<file path="config.mk">
export PLATFORM = ihp-sg13g2
export DESIGN_NAME = ahfp_addsub_pipe
export DESIGN_NICKNAME = d
export VERILOG_FILES = /design/src/rtl/fp_pkg.sv /design/src/rtl/fp_lzc.sv /design/src/rtl/ahfp_addsub_pipe.sv
export SDC_FILE = /design/constraint.sdc
export NUM_CORES = 1
export LEC_CHECK = 0
export ABC_AREA = 1
export BUFFER_PORTS_ARGS = -buffer_cell sg13g2_buf_2
export CAP_MARGIN = 0
export CORE_MARGIN = 20
export CORE_UTILIZATION = 62
export DETAILED_ROUTE_END_ITERATION = 6
export GPL_ROUTABILITY_DRIVEN = 1
export GPL_TIMING_DRIVEN = 0
export PLACE_DENSITY = 0.82
export SLEW_MARGIN = 20
export SYNTH_ARGS = -nofsm -noshare
export SYNTH_HDL_FRONTEND = slang
export SYNTH_SLANG_ARGS = --single-unit
export TNS_END_PERCENT = 20
</file>
<file path="constraint.sdc">
create_clock -name clk -period 3.6 [get_ports clk]
set_input_delay 0.36 -clock clk [delete_from_list [all_inputs] [get_ports clk]]
set_output_delay 0.36 -clock clk [all_outputs]
set_load 0.01 [all_outputs]
</file>
<file path="src/rtl/fp_pkg.sv">
// Shared types and default-format constants for the ahfp floating-point pipeline.
// Holds default field widths, bias, canonical qNaN/inf words, operand class enum,
// the special-case flag bundle carried down the pipe, and the operand classifier.
package fp_pkg;

   localparam int FP_EXP_W = 8;
   localparam int FP_MAN_W = 23;
   localparam int FP_W     = 1 + FP_EXP_W + FP_MAN_W;
   localparam int FP_SIG_W = FP_MAN_W + 4;
   localparam int FP_BIAS  = (1 << (FP_EXP_W - 1)) - 1;

   localparam logic [FP_W-1:0] FP_QNAN =
      {1'b0, {FP_EXP_W{1'b1}}, 1'b1, {(FP_MAN_W-1){1'b0}}};
   localparam logic [FP_W-1:0] FP_INF =
      {1'b0, {FP_EXP_W{1'b1}}, {FP_MAN_W{1'b0}}};

   typedef enum logic [1:0] {
      CLS_ZERO,
      CLS_NORM,
      CLS_INF,
      CLS_NAN
   } fp_class_e;

   // Special-case outcome decided from the inputs, applied at the output.
   typedef struct packed {
      logic nan;
      logic inf;
      logic inf_sign;
      logic zero_neg;
   } fp_spec_t;

   // Exponent zero means zero: denormal inputs are flushed.
   function automatic fp_class_e fp_classify(
      input logic exp_zero,
      input logic exp_ones,
      input logic man_zero
   );
      fp_class_e c;
      c = CLS_NORM;
      if (exp_zero) begin
         c = CLS_ZERO;
      end else if (exp_ones) begin
         c = man_zero ? CLS_INF : CLS_NAN;
      end
      return c;
   endfunction

endpackage

</file>
<file path="src/rtl/fp_lzc.sv">
// Combinational leading-zero counter used by the normalise stage.
// Ports: vec (W-bit input), count (number of leading zeros, W when vec is zero).
module fp_lzc #(
   parameter int W  = 27,
   parameter int CW = $clog2(W + 1)
) (
   input  logic [W-1:0]  vec,
   output logic [CW-1:0] count
);

   // Ascending scan: the highest set bit is the last to write.
   always_comb begin
      count = CW'(W);
      for (int i = 0; i < W; i++) begin
         if (vec[i]) begin
            count = CW'(W - 1 - i);
         end
      end
   end

endmodule

</file>
<file path="src/rtl/ahfp_addsub_pipe.sv">
// Pipelined floating-point add/subtract: input rank plus unpack, align, add,
// normalise and round/pack stages; round-to-nearest-even, denormals flushed.
// Ports: clk, reset (sync, active-high), clk_en (advance), start, op (1 = a-b),
//        dataa, datab (operands), result, done (one pulse per accepted start).
module ahfp_addsub_pipe
   import fp_pkg::*;
#(
   parameter int EXP_W = FP_EXP_W,
   parameter int MAN_W = FP_MAN_W
) (
   input  logic                   clk,
   input  logic                   reset,
   input  logic                   clk_en,
   input  logic                   start,
   input  logic                   op,
   input  logic [EXP_W+MAN_W:0]   dataa,
   input  logic [EXP_W+MAN_W:0]   datab,
   output logic [EXP_W+MAN_W:0]   result,
   output logic                   done
);

   localparam int W    = 1 + EXP_W + MAN_W;
   localparam int SW   = MAN_W + 4;
   localparam int XW   = EXP_W + 2;
   localparam int LZW  = $clog2(SW + 1);
   localparam int SHW  = $clog2(MAN_W + 4);
   localparam int EMAX = (1 << EXP_W) - 1;

   localparam logic [W-1:0] QNAN =
      {1'b0, {EXP_W{1'b1}}, 1'b1, {(MAN_W-1){1'b0}}};

   typedef struct packed {
      logic             v;
      fp_spec_t         sp;
      logic             sa;
      logic             sb;
      logic [EXP_W-1:0] ea;
      logic [EXP_W-1:0] eb;
      logic [MAN_W:0]   ma;
      logic [MAN_W:0]   mb;
   } s1_t;

   typedef struct packed {
      logic             v;
      fp_spec_t         sp;
      logic             sa;
      logic             eff_sub;
      logic [EXP_W-1:0] ea;
      logic [SW-1:0]    ma;
      logic [SW-1:0]    mb;
   } s2_t;

   typedef struct packed {
      logic             v;
      fp_spec_t         sp;
      logic             s;
      logic [EXP_W-1:0] ea;
      logic [SW:0]      sum;
   } s3_t;

   typedef struct packed {
      logic          v;
      fp_spec_t      sp;
      logic          s;
      logic [XW-1:0] e;
      logic [SW-1:0] sig;
      logic          zero;
      logic          uf;
   } s4_t;

   logic         in_v;
   logic         in_op;
   logic [W-1:0] in_a;
   logic [W-1:0] in_b;

   s1_t s1, s1_d;
   s2_t s2, s2_d;
   s3_t s3, s3_d;
   s4_t s4, s4_d;

   // Stage 1: unpack, classify, order by magnitude.
   logic             a_s, b_s;
   logic [EXP_W-1:0] a_e, b_e;
   logic [MAN_W-1:0] a_m, b_m;
   fp_class_e        a_c, b_c;
   logic [W-2:0]     a_mag, b_mag;
   logic             swap;

   always_comb begin
      a_s   = in_a[W-1];
      a_e   = in_a[W-2:MAN_W];
      a_m   = in_a[MAN_W-1:0];
      b_s   = in_b[W-1] ^ in_op;
      b_e   = in_b[W-2:MAN_W];
      b_m   = in_b[MAN_W-1:0];
      a_c   = fp_classify(a_e == '0, &a_e, a_m == '0);
      b_c   = fp_classify(b_e == '0, &b_e, b_m == '0);
      a_mag = (a_c == CLS_ZERO) ? '0 : in_a[W-2:0];
      b_mag = (b_c == CLS_ZERO) ? '0 : in_b[W-2:0];
      swap  = b_mag > a_mag;

      s1_d              = '0;
      s1_d.v            = in_v;
      s1_d.sp.nan       = (a_c == CLS_NAN) || (b_c == CLS_NAN) ||
                          ((a_c == CLS_INF) && (b_c == CLS_INF) &&
                           (a_s != b_s));
      s1_d.sp.inf       = (a_c == CLS_INF) || (b_c == CLS_INF);
      s1_d.sp.inf_sign  = (a_c == CLS_INF) ? a_s : b_s;
      // Only reachable as an exact zero when both operands are zero.
      s1_d.sp.zero_neg  = a_s & b_s;

      if (swap) begin
         s1_d.sa = b_s;
         s1_d.ea = b_e;
         s1_d.ma = {b_c == CLS_NORM, b_mag[MAN_W-1:0]};
         s1_d.sb = a_s;
         s1_d.eb = a_e;
         s1_d.mb = {a_c == CLS_NORM, a_mag[MAN_W-1:0]};
      end else begin
         s1_d.sa = a_s;
         s1_d.ea = a_e;
         s1_d.ma = {a_c == CLS_NORM, a_mag[MAN_W-1:0]};
         s1_d.sb = b_s;
         s1_d.eb = b_e;
         s1_d.mb = {b_c == CLS_NORM, b_mag[MAN_W-1:0]};
      end
   end

   // Stage 2: align B; shifted-out bits collapse into the sticky bit.
   logic [EXP_W-1:0] diff;
   logic [SHW-1:0]   sh;
   logic [2*SW-1:0]  wide;

   always_comb begin
      diff = s1.ea - s1.eb;
      if (32'(diff) > MAN_W + 3) begin
         sh = SHW'(MAN_W + 3);
      end else begin
         sh = SHW'(diff);
      end
      wide = {s1.mb, 3'b000, {SW{1'b0}}} >> sh;

      s2_d         = '0;
      s2_d.v       = s1.v;
      s2_d.sp      = s1.sp;
      s2_d.sa      = s1.sa;
      s2_d.eff_sub = s1.sa ^ s1.sb;
      s2_d.ea      = s1.ea;
      s2_d.ma      = {s1.ma, 3'b000};
      s2_d.mb      = wide[2*SW-1:SW] | SW'(|wide[SW-1:0]);
   end

   // Stage 3: add or subtract magnitudes; A >= B so no negative result.
   always_comb begin
      s3_d    = '0;
      s3_d.v  = s2.v;
      s3_d.sp = s2.sp;
      s3_d.s  = s2.sa;
      s3_d.ea = s2.ea;
      if (s2.eff_sub) begin
         s3_d.sum = {1'b0, s2.ma} - {1'b0, s2.mb};
      end else begin
         s3_d.sum = {1'b0, s2.ma} + {1'b0, s2.mb};
      end
   end

   // Stage 4: normalise.
   logic [LZW-1:0] lz;

   fp_lzc #(
      .W  (SW),
      .CW (LZW)
   ) u_lzc (
      .vec   (s3.sum[SW-1:0]),
      .count (lz)
   );

   always_comb begin
      s4_d      = '0;
      s4_d.v    = s3.v;
      s4_d.sp   = s3.sp;
      s4_d.s    = s3.s;
      s4_d.zero = s3.sum == '0;
      if (s3.sum[SW]) begin
         s4_d.sig = s3.sum[SW:1] | SW'(s3.sum[0]);
         s4_d.e   = XW'(s3.ea) + XW'(1);
      end else begin
         s4_d.sig = s3.sum[SW-1:0] << lz;
         s4_d.e   = XW'(s3.ea) - XW'(lz);
         s4_d.uf  = $signed(s4_d.e) <= 0;
      end
   end

   // Stage 5: round to nearest even, then special-case mux.
   logic             rnd;
   logic [MAN_W+1:0] mr;
   logic [MAN_W-1:0] man;
   logic [XW-1:0]    ef;
   logic             ovf;
   logic [W-1:0]     res;

   always_comb begin
      rnd = s4.sig[2] & (s4.sig[1] | s4.sig[0] | s4.sig[3]);
      mr  = {1'b0, s4.sig[SW-1:3]} + (MAN_W+2)'(rnd);
      // A rounding carry leaves 1.000..0 one binade up.
      man = mr[MAN_W+1] ? mr[MAN_W:1] : mr[MAN_W-1:0];
      ef  = s4.e + XW'(mr[MAN_W+1]);
      ovf = $signed(ef) >= EMAX;

      if (s4.sp.nan) begin
         res = QNAN;
      end else if (s4.sp.inf) begin
         res = {s4.sp.inf_sign, {EXP_W{1'b1}}, {MAN_W{1'b0}}};
      end else if (s4.zero) begin
         res = {s4.sp.zero_neg, {(W-1){1'b0}}};
      end else if (s4.uf) begin
         res = {s4.s, {(W-1){1'b0}}};
      end else if (ovf) begin
         res = {s4.s, {EXP_W{1'b1}}, {MAN_W{1'b0}}};
      end else begin
         res = {s4.s, ef[EXP_W-1:0], man};
      end
   end

   always_ff @(posedge clk) begin
      if (reset) begin
         in_v   <= 1'b0;
         in_op  <= 1'b0;
         in_a   <= '0;
         in_b   <= '0;
         s1     <= '0;
         s2     <= '0;
         s3     <= '0;
         s4     <= '0;
         done   <= 1'b0;
         result <= '0;
      end else if (clk_en) begin
         in_v  <= start;
         in_op <= op;
         in_a  <= dataa;
         in_b  <= datab;
         s1    <= s1_d;
         s2    <= s2_d;
         s3    <= s3_d;
         s4    <= s4_d;
         done  <= s4.v;
         if (s4.v) begin
            result <= res;
         end
      end
   end

endmodule

</file>
# [Word level (Yosys, flattened, before mapping)]
# Index checks and enable logic that the tools add are counted.
[word_totals] regBits=323 input_bits=69 out_inout_bits=33 elab_cells=136
[op_classes] addsub=7 order_cmp=4 eq_ne=7 shift=2 n_mux=47 n_bitwise=8 reduce_logical=16
[op_table] cell="two-way mux 31 bit" count=4
[op_table] cell="two-way mux 32 bit" count=3
[op_table] cell="two-way mux 5 bit" count=17
[op_table] cell="two-way mux 66 bit" count=1
[op_table] cell="OR 27 x 1 -> 27 bit" count=2
[op_table] cell="right shift 54 x 5 -> 54 bit" count=1
[op_table] cell="logical NOT 23 bit" count=2
[op_table] cell="two-way mux 37 bit" count=1
[op_table] cell="two-way mux 4 bit" count=8
[op_table] cell="> comparator 31 bit" count=1
[op_table] cell="adder 27 x 27 -> 28 bit" count=1
[op_table] cell="logical NOT 28 bit" count=1
[op_table] cell="two-way mux 28 bit" count=1
[op_table] cell="subtractor 27 x 27 -> 28 bit" count=1
[op_table] cell="OR reduction 27 bit" count=1
[op_table] cell="left shift 27 x 5 -> 27 bit" count=1
[op_table] cell="adder 24 x 1 -> 25 bit" count=1
[op_table] cell="two-way mux 23 bit" count=1
[op_table] cell="logical NOT 8 bit" count=2
[op_table] cell="AND reduction 8 bit" count=2
[op_table] cell="two-way mux 2 bit" count=6
[op_table] cell="adder 10 x 1 -> 10 bit" count=1
[op_table] cell=">= comparator 10 x 9 -> 1 bit, second input constant" count=1
[op_table] cell="adder 8 x 1 -> 9 bit, second input constant" count=1
[op_table] cell="other kinds (15)" count=30

# [Longest topological paths before layout]
# Gate-level depths: netlist of run 1.
[depth] word_depth=30 mapped_depth=41 mapped_depth_nobuf=40

# [Cells and area by module]
# A second synthesis of run 1 with hierarchy kept.
[unflattened] cells_unflattened=2922 area_unflattened_um2=37740.2
[modules_own_cells] mod="ahfp_addsub_pipe" instances=1 cells_per_inst=2842 area_each_um2=37023.5 seq_area_each_um2=15823.4
[modules_own_cells] mod="fp_lzc" instances=1 cells_per_inst=80 area_each_um2=716.7 seq_area_each_um2=0.0

# [Worst setup path after synthesis of run 1]
# OpenSTA, ideal clock, no wires.
[synth_timing] kind="reg-to-reg" start="register s4[4] (netlist name)" end="register result[16]" setup_time_ps=126 t_arrival_ps=2637 required_ps=3474 setup_slack_ps=836 stages_incl_launch_ff=31 n_path_buf=3 synth_period_minus_slack_ps=2764 path_cell_list="dfrbpq_1 nand2_2 inv_4 nand3_1 nor2_2 nand3_1 nor2_2 nand3_1 inv_2 nand3_1 buf_4 nor4_2 nand2_2 nor4_2 nand3_1 nor2_2 nand2_2 nor2_2 nand2_2 inv_4 nand2_2 nor2_2 nand2_2 xor2_1 o21ai_1 buf_8 nand2_2 nor2_2 buf_8 nand4_1 a21oi_2"
[synth_between] elab_chain_cells=9 elab_cells_between_ends=10 classes_between="2 x add/sub; 1 x order compare; 6 x mux; 1 x bitwise"
[synth_lines] item="start, declared" line="ahfp_addsub_pipe.sv:79" text="s4_t s4, s4_d;"
[synth_lines] item="start signal, assigned" line="ahfp_addsub_pipe.sv:234" text="s4 <= '0;"
[synth_lines] item="start signal, assigned" line="ahfp_addsub_pipe.sv:245" text="s4 <= s4_d;"
[synth_lines] item="AND 1 bit (*)" line="ahfp_addsub_pipe.sv:203" text="rnd = s4.sig[2] & (s4.sig[1] | s4.sig[0] | s4.sig[3]);"
[synth_lines] item="adder 24 x 1 -> 25 bit (*)" line="ahfp_addsub_pipe.sv:204" text="mr = {1'b0, s4.sig[SW-1:3]} + (MAN_W+2)'(rnd);"
[synth_lines] item="adder 10 x 1 -> 10 bit" line="ahfp_addsub_pipe.sv:207" text="ef = s4.e + XW'(mr[MAN_W+1]);"
[synth_lines] item=">= comparator 10 x 9 -> 1 bit" line="ahfp_addsub_pipe.sv:208" text="ovf = $signed(ef) >= EMAX;"
[synth_lines] item="two-way mux 31 bit (*)" line="ahfp_addsub_pipe.sv:218" text="end else if (ovf) begin"
[synth_lines] item="two-way mux 31 bit (*)" line="ahfp_addsub_pipe.sv:216" text="end else if (s4.uf) begin"
[synth_lines] item="two-way mux 32 bit (*)" line="ahfp_addsub_pipe.sv:214" text="end else if (s4.zero) begin"
[synth_lines] item="two-way mux 32 bit (*)" line="ahfp_addsub_pipe.sv:212" text="end else if (s4.sp.inf) begin"
[synth_lines] item="two-way mux 32 bit (*)" line="ahfp_addsub_pipe.sv:210" text="if (s4.sp.nan) begin"
[synth_lines] item="end signal, assigned" line="ahfp_addsub_pipe.sv:248" text="result <= res;"
[synth_lines] item="end, declared" line="ahfp_addsub_pipe.sv:18" text="output logic [EXP_W+MAN_W:0] result,"
# Mark *: on every way between the ends. The rest lies on a longest branch, timed or not.
# A chain may end at the register's enable or synchronous reset.

# [Worst setup path after layout of run 1]
[layout_timing] start="register s4[4] (netlist name)" end="register result[8]"
# The elaborated chain is that of the path after synthesis.

==> results.txt, run 1 <==
- Layout area overhead: 19.6%
- Total count of max-transition violations in the final report: 0
- Ratio of final minimum period to clock period: 98.5%
- The worst setup path is launched from a flip-flop.
- First-pass DRT Iterations: 5
- Tracing the worst setup path back leads to its startpoint at s4[4]$_SDFFE_PP0P_.
- HPWL after detailed placement: 78.6 mm
- The critical path ends at result[8]$_SDFFE_PP0P_.
- Along the worst path, the maximum fanout reaches 6.
- In this run, placement finished with an instance count of 3,548.
* # diodes: 0
* Port bufs: 99
- The finished layout holds 3,633 standard cells, fillers aside.
- Using the TritonRoute via totals, the vias-per-cell ratio works out to 6.20.
* Cell Rows: 64
- TritonCTS built the clock tree.
- Power per unit of standard cell area: 236 nW/um2
* Aggregate negative setup slack: 0 ns
- Initial antenna violation count: 0
- The first global-routing pass estimated 145 mm of wire.
- Summing over every cut layer, the via total after detailed routing is 22,500.
- Area taken by multi-input logic gates: 18,200 um2
- At the end of the flow the core is filled with cells to 75.6%.
* Filler cells: 2,792
- Number of cells produced by synthesis: 2,957
- The clock net in this run drives a total of 323 sinks.
- Maximum clock insertion buffer count: 3
- In this run, synthesis produced a sequential element count of 323.
* Status: completed
- Across the run, the number of max-cap violations was 0.
- The number of cells on the worst reg-to-reg path is 33.
- The largest individual stage delay along the critical path comes from the cell sg13g2_dfrbpq_2.
* DRC viols: 0
- Worst R2R Setup Slack: 0.06 ns
- Based on the critical path, the design can be clocked at up to 282 MHz.
* Worst slew pin tran: 0.575 ns
- Data arrives at the worst endpoint at 3.74 ns.
- Die boundary width: 286 um
- Slowest cell delay on critical path: 0.20 ns
* Combined buffer and inverter count along the critical path: 9
- Maximum clock skew at final layout: 0.0144 ns
* Final-report setup violation count: 0
* Top-level port count: 102
* Critical path start-end classification: flip-flop to flip-flop
* Worst ir drop on vdd: 9690 uV
- Cell class contributing the biggest share of worst-path delay: simple AND/OR/NAND/NOR gates
- The share of the Yosys chip area taken by registers is 42.1%.
- The congestion estimate from routability-driven global placement came to 0.561.
- Leftover overflow at the end of global routing: 0
* Crit path depth: 33
- The die is 286 um tall.
* # nets final: 3,696
* Max-fanout violation count: 0
- The synthesized netlist occupies a cell area of 37,600 um2.
- Entering global routing, the biggest net connects 9 pins.
* Effective utilization at floorplan: 63.2%
- The tightest hold path in the finished design has a slack of 0.213 ns.
- Post-cts hold buffer count: 0
- Fin crit period: 3.54 ns
* Endpoint type of the worst setup path: flip-flop
- Avg Cell Area, Syn: 12.7 um2
- Static leakage: 1.14 uW
- Final Hold Viols: 0
- Among the stages of the critical path, the cell type that occurs most often is sg13g2_nand2_2.
- Share of post-route cells with drive strength above 1: 6.44%
- Worst-case setup slack after placement: -0.184 ns
* Worst skew pair latency: 0.33 ns
- The cell sitting at the root of the clock tree is a sg13g2_buf_8.
* Count of distinct cell types in the synthesized netlist: 37
- The tightest min-delay check is of the input port to flip-flop type.
- DRT iter0 DRCs: 1,929
- Total clock buffers created by CTS: 50
* Data required time at the worst endpoint: 3.79 ns
- Final Worst Setup Slack: 0.0555 ns
- Count of warnings emitted by yosys: 1
* Tightest slew margin relative to the limit: 77.1%
* Count of inserted tapcells: 0
- Sequential cell area: 15,800 um2
* Post-detailed-route count of antenna-violating nets: 0
- Clock H-tree levels: 3
- Average wire per cell in the routed design: 26.4 um
- Unrepaired setup endpoints after global routing: true
- CTS clock-pin slew for the worst setup and hold paths: 0.03 ns
- Core area: 59,500 um2
- Number of global-route vias before repair: 21,100
- Global routing used 15.1% of the available tracks.
* Aggregate routed wire length: 96.0 mm
- Reg-to-reg startpoint: s4[4]$_SDFFE_PP0P_
* Total die area: 81,900 um2
* Endpoint of the worst register-to-register path: result[8]$_SDFFE_PP0P_
-- report_power, final --
part / internal, uW / total (uW) / switching (uW)
Clock: 2150 / 3250 / 1110
Sequential: 5180 / 5290 / 105
Combinational: 686 / 2080 / 1390
-- synthesized netlist by cell type --
cell	n	area, um2
sg13g2_a21o_1	9	114
sg13g2_a21oi_1	492	4460
sg13g2_a21oi_2	5	72.6
sg13g2_a221oi_1	13	189
sg13g2_a22oi_1	30	325
sg13g2_and2_1	18	163
sg13g2_and3_1	2	25.4
sg13g2_and3_2	1	12.7
sg13g2_buf_1	218	1580
sg13g2_buf_2	9	81.6
sg13g2_buf_4	6	87.1
sg13g2_buf_8	3	70.8
sg13g2_dfrbpq_1	323	15800
sg13g2_dlygate4sd2_1	2	29.0
sg13g2_inv_1	305	1660
sg13g2_inv_2	2	14.5
sg13g2_inv_4	3	32.7
sg13g2_mux2_1	2	36.3
sg13g2_nand2_1	554	4020
sg13g2_nand2_2	10	109
sg13g2_nand2b_1	33	299
sg13g2_nand3_1	101	916
sg13g2_nand3b_1	5	63.5
sg13g2_nand4_1	26	283
sg13g2_nor2_1	245	1780
sg13g2_nor2_2	9	98.0
sg13g2_nor2b_1	18	163
sg13g2_nor3_1	26	236
sg13g2_nor3_2	3	49.0
sg13g2_nor4_1	24	261
sg13g2_nor4_2	2	43.5
sg13g2_o21ai_1	395	3580
sg13g2_or2_1	4	36.3
sg13g2_or3_1	1	12.7
sg13g2_tiehi	1	7.26
sg13g2_xnor2_1	38	552
sg13g2_xor2_1	19	276
-- metal layers --
metal   routed length, um  GRT usage, %  vias up
Metal1                  -             -    11000
Metal2              45200          37.0    10200
Metal3              42000          23.7     1287
Metal4               8370         0.851       43
Metal5                439         0.131        -
-- state kept, by name, summed over array words and instances, names as in the netlist --
name	count
in_v	1
s4	45
result	32
s3	42
in_op	1
s2	66
done	1
in_b	32
s1	71
in_a	32
-- cell type report --
cell class	instances	share of cell area, %
Sequential cell	323	35.2
Multi-Input combinational cell	2085	40.5
Tie cell	323	5.22
Inverter	310	3.80
Clock buffer	58	5.42
Timing Repair Buffer	296	5.59
Buffer	238	4.22
-- stage by stage --
step / cell area, um2 / total power [uW]
floorplan: 39900 / 6610
detailed placement: 42000 / 7250
finish: 44900 / 10600
CTS: 44500 / 10500
global route: 44900 / 10900
global placement: 40800 / 7090
-- cells by family (layout without fill, tap and decap cells) --
| group | after synthesis | in the layout | synth area share [%] |
|---|---|---|---|
| multiplexers | 2 | 2 | 0.0966 |
| flip-flops | 323 | 323 | 42.1 |
| AND/OR/NAND/NOR | 1082 | 1082 | 22.8 |
| AO/OA/AOI/OAI | 944 | 944 | 23.3 |
| XOR/XNOR | 57 | 57 | 2.20 |
| buffers and inverters | 548 | 902 | 9.47 |
| other | 1 | 323 | 0.0193 |
-- worst register-to-register path: cells and delay by family (launching register included) --
kind	cells	stage delay [ns]
buffers and inverters	9	0.68
xor gates and xnor gates	1	0.11
DFF	1	0.20
AOI/OAI and AO/OA	2	0.18
and+or+nand+nor	21	2.22
-- how the worst min path moves through the flow --
stage                              from                     to  slack [ns]  depth (start not counted)
floorplan           s1[33]$_SDFFE_PP0P_    s2[39]$_SDFFE_PP0P_        0.27                          2
global placement    s3[41]$_SDFFE_PP0P_    s4[44]$_SDFFE_PP0P_        0.28                          2
detailed placement  s3[41]$_SDFFE_PP0P_    s4[44]$_SDFFE_PP0P_        0.28                          2
CTS                            dataa[4]   in_a[4]$_SDFFE_PP0P_        0.18                          3
global route                  dataa[19]  in_a[19]$_SDFFE_PP0P_        0.18                          3
finish                         dataa[4]   in_a[4]$_SDFFE_PP0P_        0.21                          3
-- cells in the final DEF, fill, tap and decap left out, drive strengths merged --
cell         netlist  layout
a21o               9       9
a21oi            497     497
a221oi            13      13
a22oi             30      30
and2              18      18
and3               3       3
buf              236     590
dfrbpq           323     323
dlygate4sd2        2       2
inv              310     310
mux2               2       2
nand2            564     564
nand2b            33      33
nand3            101     101
nand3b             5       5
nand4             26      26
nor2             254     254
nor2b             18      18
nor3              29      29
nor4              26      26
o21ai            395     395
or2                4       4
or3                1       1
tiehi              1     323
xnor2             38      38
xor2              19      19
-- timing repair --
item                       CTS  global route
setup buffers                3            24
setup endpoints to repair   22            86
pin swaps                    4            23
gates resized for setup      5            29
Power figures use the tool's default switching activity.
==> inputs of run 2 (changes only) <==
- PLACE_DENSITY: 0.82 -> not set
- PLACE_DENSITY_LB_ADDON: not set -> 0.08
- RECOVER_POWER: not set -> 25
==> run 2 against run 1 <==
Net effect: clock power about the same; clock-buffer cell count unchanged; die area did not move; critical path type unchanged; highest routed layer unchanged.
==> results.txt, run 2 (synthesized netlist as in run 1, its figures left out) <==
- Commonest non-fill, non-tap cell in the layout: sg13g2_nand2_1
- The floorplan step set the die width to 286 um.
- In the routed layout, each cell is associated on average with a via count of 6.25.
- WP data arrival: 3.69 ns
- Setup violations remaining at the end of the flow were counted as 0.
- The internal portion of the total power is 7980 uW.
* Power per unit of standard cell area: 237 nW/um2
- Slowest cell delay on critical path: 0.20 ns
- TritonCTS built the clock tree.
- Amount of wire on Metal3 after detailed routing: 41.6 mm
- OpenSTA, run right after detailed placement, puts the worst setup slack at -0.195 ns.
- Worst skew pair latency: 0.33 ns
* CTS clock-pin slew for the worst setup and hold paths: 0.03 ns
- Largest register by flop count: s1
* Clock group share of total power: 30.9%
- The endpoint identified for the worst register-to-register timing path is result[5]$_SDFFE_PP0P_.
- CTS saw 323 sinks.
- The routed layout has 22,700 vias.
* Worst ir drop on vdd: 14,300 uV
- DRC viols: 0
* HPWL after detailed placement: 79.0 mm
- Measured against its own limit, the worst slew margin works out to 81.1%.
- Critical path start-end classification: flip-flop to flip-flop
* Final Worst Setup Slack: 0.108 ns
- Min-delay src: datab[31]
- The first global-routing pass estimated 147 mm of wire.
- In this run the remaining antenna-violating nets after routing total 0.
* Height of the die: 286 um
- The top cell types in the final layout, fill and taps aside, are 552 x sg13g2_nand2_1, 492 x sg13g2_a21oi_1, 438 x sg13g2_buf_1, 395 x sg13g2_o21ai_1, 323 x sg13g2_tiehi.
* Maximum clock skew at final layout: 0.0152 ns
* # diodes: 0
- Effective utilization at floorplan: 63.2%
* Number of global-route vias before repair: 21,400
* Top-level port count: 102
- Setup crit start kind: flip-flop
- CTS placed an instance of sg13g2_buf_8 at the clock tree root.
* Combined buffer and inverter count along the critical path: 7
- Biggest registers after layout: s1 (71), s2 (66), s4 (45)
- Count of inserted tapcells: 0
* Metal4 Wirelength: 8.98 mm
- Leftover overflow at the end of global routing: 0
- Path depth of the worst reg2reg path: 30
- The final-report hold violation count is 0.
- Proportion of power drawn by flip-flops and latches: 49.9%
- After the last flow step, the layout net total stands at 3,696.
- In this run the core area contains 64 standard-cell rows.
- At the worst endpoint, the required time is 3.80 ns.
- The count of final max-slew check failures is 0.
- The register with the most flip-flops in the layout has 71 of them.
* Max-fanout violation count: 0
- Entering global routing, the biggest net connects 9 pins.
* Share of post-route cells with drive strength above 1: 5.34%
* Hold Slack: 0.206 ns
- Class of the tightest hold or removal check: input port to flip-flop
- The final critical path takes up 97.0% of the cycle.
* Combined global-route utilization of all metal layers: 15.3%
- Hold repair after CTS inserted 0 buffers.
- Summed over all layers, the routed wires come to 96.8 mm.
- The area growth from synthesis to layout is 18.9%.
- Port bufs: 99
* Initial antenna violation count: 0
- Critical-path cell with the highest stage delay: sg13g2_dfrbpq_2
- The worst hold path terminates at in_b[31]$_SDFFE_PP0P_.
* Max-cap violations: 0
- The worst setup path is captured at a flip-flop.
- Core area: 59,500 um2
- Detailed-routing wirelength on Metal2: 45.9 mm
- Static timing analysis puts the maximum clock frequency at 286 MHz.
- Of all nets on the critical path, the largest fanout is 5.
* Sw frac: 24.6%
- Summed over all nets, the switching power comes to 2610 uW.
- Routability congestion estimate from global placement: 0.578
- The die covers 81,900 um2.
* Reg-to-reg startpoint: s4[4]$_SDFFE_PP0P_
- The clock tree synthesis step divided the H-tree into 3 levels.
* Static leakage: 1.15 uW
- Combinational logic burns 19.2% of the power.
- In this design, the largest share of critical-path delay is due to simple AND/OR/NAND/NOR gates.
* Filler cells: 2,849
- The worst hold path was traced through 3 stages.
* Status: completed
- At the pin with the least slew margin, the transition time is 0.475 ns.
- Worst R2R Setup Slack: 0.11 ns
- The clock passes through at most 3 buffers.
- The first detailed-routing pass ran for 5 iterations.
- DRT iter0 DRCs: 1,964
- The worst path in the final design needs a cycle of 3.49 ns, including I/O delays and setup.
- Total clock buffers created by CTS: 50
* Average wire per cell in the routed design: 26.6 um
==> run 2: changes by cell type in the layout (fill, tap and decap cells not counted), moves of 3 or more <==
cell           previous run  this run
sg13g2_buf_1            399       438
sg13g2_buf_2            117        81
sg13g2_buf_16            54        49
sg13g2_buf_4              7        10
==> run 2: cell type report <==
type / count / area, um2 / share of cell area [%]
clock buffers: 58 / 2430 / 5.45
plain buffers: 237 / 1830 / 4.09
inverters: 310 / 1710 / 3.83
tie cells: 323 / 2340 / 5.25
repair buffers: 297 / 2330 / 5.22
flip-flops and latches: 323 / 15800 / 35.4
multi-input cells: 2085 / 18200 / 40.7
==> run 2: how the worst max path moves through the flow <==
| stage | from | end | slack, ns | depth (start not counted) |
|---|---|---|---|---|
| global placement | s4[4]$_SDFFE_PP0P_ | result[16]$_SDFFE_PP0P_ | 0.37 | 30 |
| finish | s4[4]$_SDFFE_PP0P_ | result[5]$_SDFFE_PP0P_ | 0.11 | 30 |
| global route | s4[4]$_SDFFE_PP0P_ | result[5]$_SDFFE_PP0P_ | -0.07 | 30 |
| floorplan | s4[4]$_SDFFE_PP0P_ | result[16]$_SDFFE_PP0P_ | 0.84 | 30 |
| detailed placement | s4[4]$_SDFFE_PP0P_ | result[18]$_SDFFE_PP0P_ | -0.19 | 31 |
| CTS | s4[4]$_SDFFE_PP0P_ | result[22]$_SDFFE_PP0P_ | 0.02 | 32 |
==> run 2: power groups by stage <==
stage                     registers [uW]  logic, uW  clock network [uW]
after floorplan                     5290       1320                   0
after global placement              5320       1770                   0
after detailed placement            5320       1930                   0
after CTS                           5290       1950                3250
after global routing                5300       2230                3390
final                               5290       2030                3270
==> run 2: timing repair <==
| item | CTS | global route |
|---|---|---|
| pin swaps | 10 | 22 |
| setup endpoints to repair | 20 | 70 |
| gates resized for setup | 4 | 16 |
| setup buffers | 9 | 20 |
==> run 2: stage by stage <==
step / utilization (%) / setup TNS, ns / power [uW] / cells / area (um2)
after floorplan: - / 0 / 6610 / 3279 / 39900
after global placement: 68.6 / 0 / 7090 / 3378 / 40800
after detailed placement: 70.7 / -2.19 / 7250 / 3548 / 42000
after CTS: 74.9 / 0 / 10500 / 3615 / 44600
after global routing: 75.1 / -0.302 / 10900 / 3633 / 44700
final: 75.1 / 0 / 10600 / 3633 / 44700
==> run 2: worst register-to-register path: cells and delay by family, from the launching register on <==
| family | cells | stage delay [ns] |
|---|---|---|
| DFF | 1 | 0.20 |
| xor gates and xnor gates | 1 | 0.10 |
| buffers and inverters | 7 | 0.60 |
| and+or+nand+nor | 20 | 2.18 |
| AOI/OAI and AO/OA | 2 | 0.27 |
==> run 2: routing by layer <==
| layer | share of wire [%] | global-route usage [%] | vias to the layer above |
|---|---|---|---|
| Metal1 | - | - | 11000 |
| Metal4 | 9.3 | 1.27 | 35 |
| Metal2 | 47 | 37.9 | 10300 |
| Metal3 | 43 | 23.5 | 1327 |
| Metal5 | 0.37 | 0.0464 | - |
==> inputs of run 3 (changes only) <==
- ABC_AREA: 1 -> not set
- CORE_UTILIZATION: 62 -> 63
==> run 3 against run 2 <==
Net effect: sequential power shrank 1%; wire length grew 15%; cell count grew 3.8%; core utilization shrank 0.26 points; clock-buffer cell count is the same; flip-flop and latch count is the same; synthesized cell count grew 4.7%; maximum frequency grew 6.8%; sequential share of layout area shrank 3.0 points; critical path type unchanged; critical endpoint is now s4[24]$_SDFFE_PP0P_; largest cell class unchanged.
==> results.txt, run 3 <==
- The flow ran to the end, and the final reports show no timing, DRC or antenna violations.
- Global routing finished with a remaining overflow of 0.
- The finished cells cover 48,800 um2.
- For this design the total switching power over the nets is 3140 uW.
- Avg Cell Area, Syn: 13.5 um2
- Tightest slew margin relative to the limit: 82.2%
- In this run the cell area of the synthesized design comes to 41,800 um2.
* Worst slew pin tran: 0.446 ns
- WP data arrival: 3.48 ns
- Flip-flop and latch count after synthesis: 323
- By startpoint and endpoint, the worst setup path is classified as flip-flop to flip-flop.
* Total clock buffers created by CTS: 50
- Initial antenna violation count: 0
- For this run, the slowest stage of the critical path takes 0.30 ns.
- CTS placed an instance of sg13g2_buf_8 at the clock tree root.
- Of the total power, the share spent switching nets is 26.8%.
- The detail route stage leaves a number of antenna-violating nets equal to 0.
- Amount of wire on Metal3 after detailed routing: 46.6 mm
* Maximum clock insertion buffer count: 3
* Endpoint type of the worst setup path: flip-flop
- Fin crit period: 3.27 ns
* Clock H-tree levels: 3
- 0 antenna diodes ended up in the layout.
* Post-synth top area cell: sg13g2_dfrbpq_1
- Once the clock tree was built, the resizer swapped 0 gates to a different size.
- The tightest hold path in the finished design has a slack of 0.192 ns.
* Number of clock sinks: 323
- The floorplan step defined a core boundary enclosing 65,200 um2.
* Per-cell via count in the routed design: 6.52
- Final Total Pwr: 11,700 uW
- Commonest non-fill, non-tap cell in the layout: sg13g2_buf_1
- Of all nets on the critical path, the largest fanout is 8.
- Routability congestion estimate from global placement: 0.630
- DRC viols: 0
- Average wire per cell in the routed design: 29.4 um
- The die is 297 um wide.
- CTS clock-pin slew for the worst setup and hold paths: 0.03 ns
- Final Worst Setup Slack: 0.331 ns
* Largest net degree at the start of global routing: 9
- Setup violations remaining at the end of the flow were counted as 0.
- # nets final: 3,835
* Fraction of post-synthesis cell area in the top cell type by area: 37.9%
- Dividing total power by cell area gives a power density of 240 nW/um2.
* Ratio of final minimum period to clock period: 90.8%
* Top flip-flop cell by instance count after synthesis: sg13g2_dfrbpq_1
* Metal4 Wirelength: 12.5 mm
- Class of the tightest hold or removal check: input port to flip-flop
* Unrepaired setup endpoints after global routing: false
* Most frequently used cell type in the post-synthesis netlist: sg13g2_nand2_1
- Share of post-route cells with drive strength above 1: 5.09%
* Filler cells: 3,089
* Commonest cells after routing, fill and taps aside: 589 x sg13g2_buf_1, 479 x sg13g2_nand2_1, 339 x sg13g2_a21oi_1, 323 x sg13g2_dfrbpq_1, 323 x sg13g2_tiehi
- Total count of max-transition violations in the final report: 0
* Aggregate routed wire length: 111 mm
- The HPWL after detailed placement is 91.0 mm.
- Post-CTS setup buffer count: 0
* Aggregate negative setup slack: 0 ns
- Cell Rows: 67
- 102 I/O pins were placed.
* Setup crit start kind: flip-flop
- By area the synthesized netlist is led by sg13g2_dfrbpq_1 38%, sg13g2_nand2_1 8.3%, sg13g2_a21oi_1 7.4%.
- Relative to the synthesized area, the layout overhead comes to 16.8%.
* Worst skew pair latency: 0.35 ns
- At the placement stage, the worst setup path has a slack of 0.437 ns.
- Post-cts hold buffer count: 0
- Effective utilization at floorplan: 64.1%
- First-pass DRT Iterations: 7
* Total via count in the routed design: 24,600
* Number of cells produced by synthesis: 3,097
- Static leakage: 1.27 uW
- Portion of the post-synthesis area used by sequential elements: 37.9%
* Share of power burned in combinational logic: 27.3%
- Global routing consumed, over all layers together, 16.1% of the routing resources.
* Critical path cell sequence: buf_1 > nand2b_1 > a21oi_1 > o21ai_1 > a221oi_1 > o21ai_1 > a21o_1 > a221oi_1 > buf_1 > buf_2 > buf_1 > buf_1 > buf_1 > mux2_1 > mux2_1 > nand2_1 > nand3_1 > a221oi_1 > nor3_1
- TritonCTS clock tree: built
- The cell that appears most often on the critical path is sg13g2_buf_1.
* Count of warnings emitted by yosys: 1
- The first global-routing pass estimated 166 mm of wire.
- Maximum clock skew at final layout: 0.0178 ns
- The placed instances occupy a cell area of 46,400 um2.
- Data on the critical path is required at its endpoint by 3.81 ns.
* Largest register by flop count: s1
- Clock group share of total power: 28.0%
- The die covers 88,500 um2.
* Count of inserted tapcells: 0
- Max reg flops: 71
* Max Freq: 306 MHz
* Port bufs: 100
* Count of distinct cell types in the synthesized netlist: 34
* Worst ir drop on vdd: 7730 uV
- Max-fanout violation count: 0
- Detailed-routing wirelength on Metal2: 50.2 mm
- The die is 297 um tall.
- Proportion of power drawn by flip-flops and latches: 44.7%
* Top post-synthesis cells by count: 479 x sg13g2_nand2_1, 360 x sg13g2_buf_1, 339 x sg13g2_a21oi_1
- Number of global-route vias before repair: 23,300
- Biggest registers after layout: s1 (71), s2 (66), s4 (45)
- Internal power comes to 8570 uW.
- Max-cap violations in this run came to 0.
* DRT iter0 DRCs: 2,454
- The final-report hold violation count came to 0.
* Critical-path cell with the highest stage delay: sg13g2_buf_1
run 3: through the flow:
step / util (%) / cells
after floorplan: - / 3419
after global placement: 69.1 / 3519
after detailed placement: 71.2 / 3714
after CTS: 75.0 / 3772
after global routing: 74.9 / 3772
final: 74.9 / 3772
run 3: power by group through the flow:
stage                     Clock [uW]  Sequential [uW]  Combinational [uW]
after global placement             0             5260                2830
after floorplan                    0             5240                2200
after CTS                       3270             5230                3070
final                           3280             5230                3200
after detailed placement           0             5270                3050
after global routing            3420             5240                3400
run 3: final timing paths:
check | from | end | slack [ns] | cells past startpoint
hold reg to reg | result[14]$_SDFFE_PP0P_ | result[14]$_SDFFE_PP0P_ | 0.28 | 2
hold / removal | datab[22] | in_b[22]$_SDFFE_PP0P_ | 0.19 | 3
setup / recovery | s3[1]$_SDFFE_PP0P_ | s4[24]$_SDFFE_PP0P_ | 0.33 | 19
setup reg to reg | s3[1]$_SDFFE_PP0P_ | s4[24]$_SDFFE_PP0P_ | 0.33 | 19
run 3: metal layers:
layer | share of wire, % | GRT usage (%)
Metal5 | 1.5 | 0.563
Metal4 | 11 | 2.82
Metal3 | 42 | 24.4
Metal2 | 45 | 38.1
run 3: kinds of logic after synthesis:
kind of cell / count (synthesis) / share of synthesized area, %
buffers and inverters: 522 / 9.21
flip-flops: 323 / 37.9
AO/OA/AOI/OAI: 797 / 18.8
AND/OR/NAND/NOR: 1237 / 24.5
other: 1 / 0.0174
XOR/XNOR: 94 / 3.27
multiplexers: 123 / 6.25
run 3: worst max-delay path: cells and delay by family, from the launching register on:
family | cells | cell delay, ns
compound gates | 7 | 0.96
buf+inv | 6 | 1.37
flops | 1 | 0.17
mux | 2 | 0.33
simple gates | 4 | 0.31
run 3: cell type report:
type	instances	area [um2]	share of cell area [%]
timing repair buffer	295	2260	4.63
clock buffer	58	2430	4.99
tie	323	2340	4.80
buffer	424	3310	6.79
sequential	323	15800	32.4
inverter	98	533	1.09
multi-input combinational	2251	22100	45.3
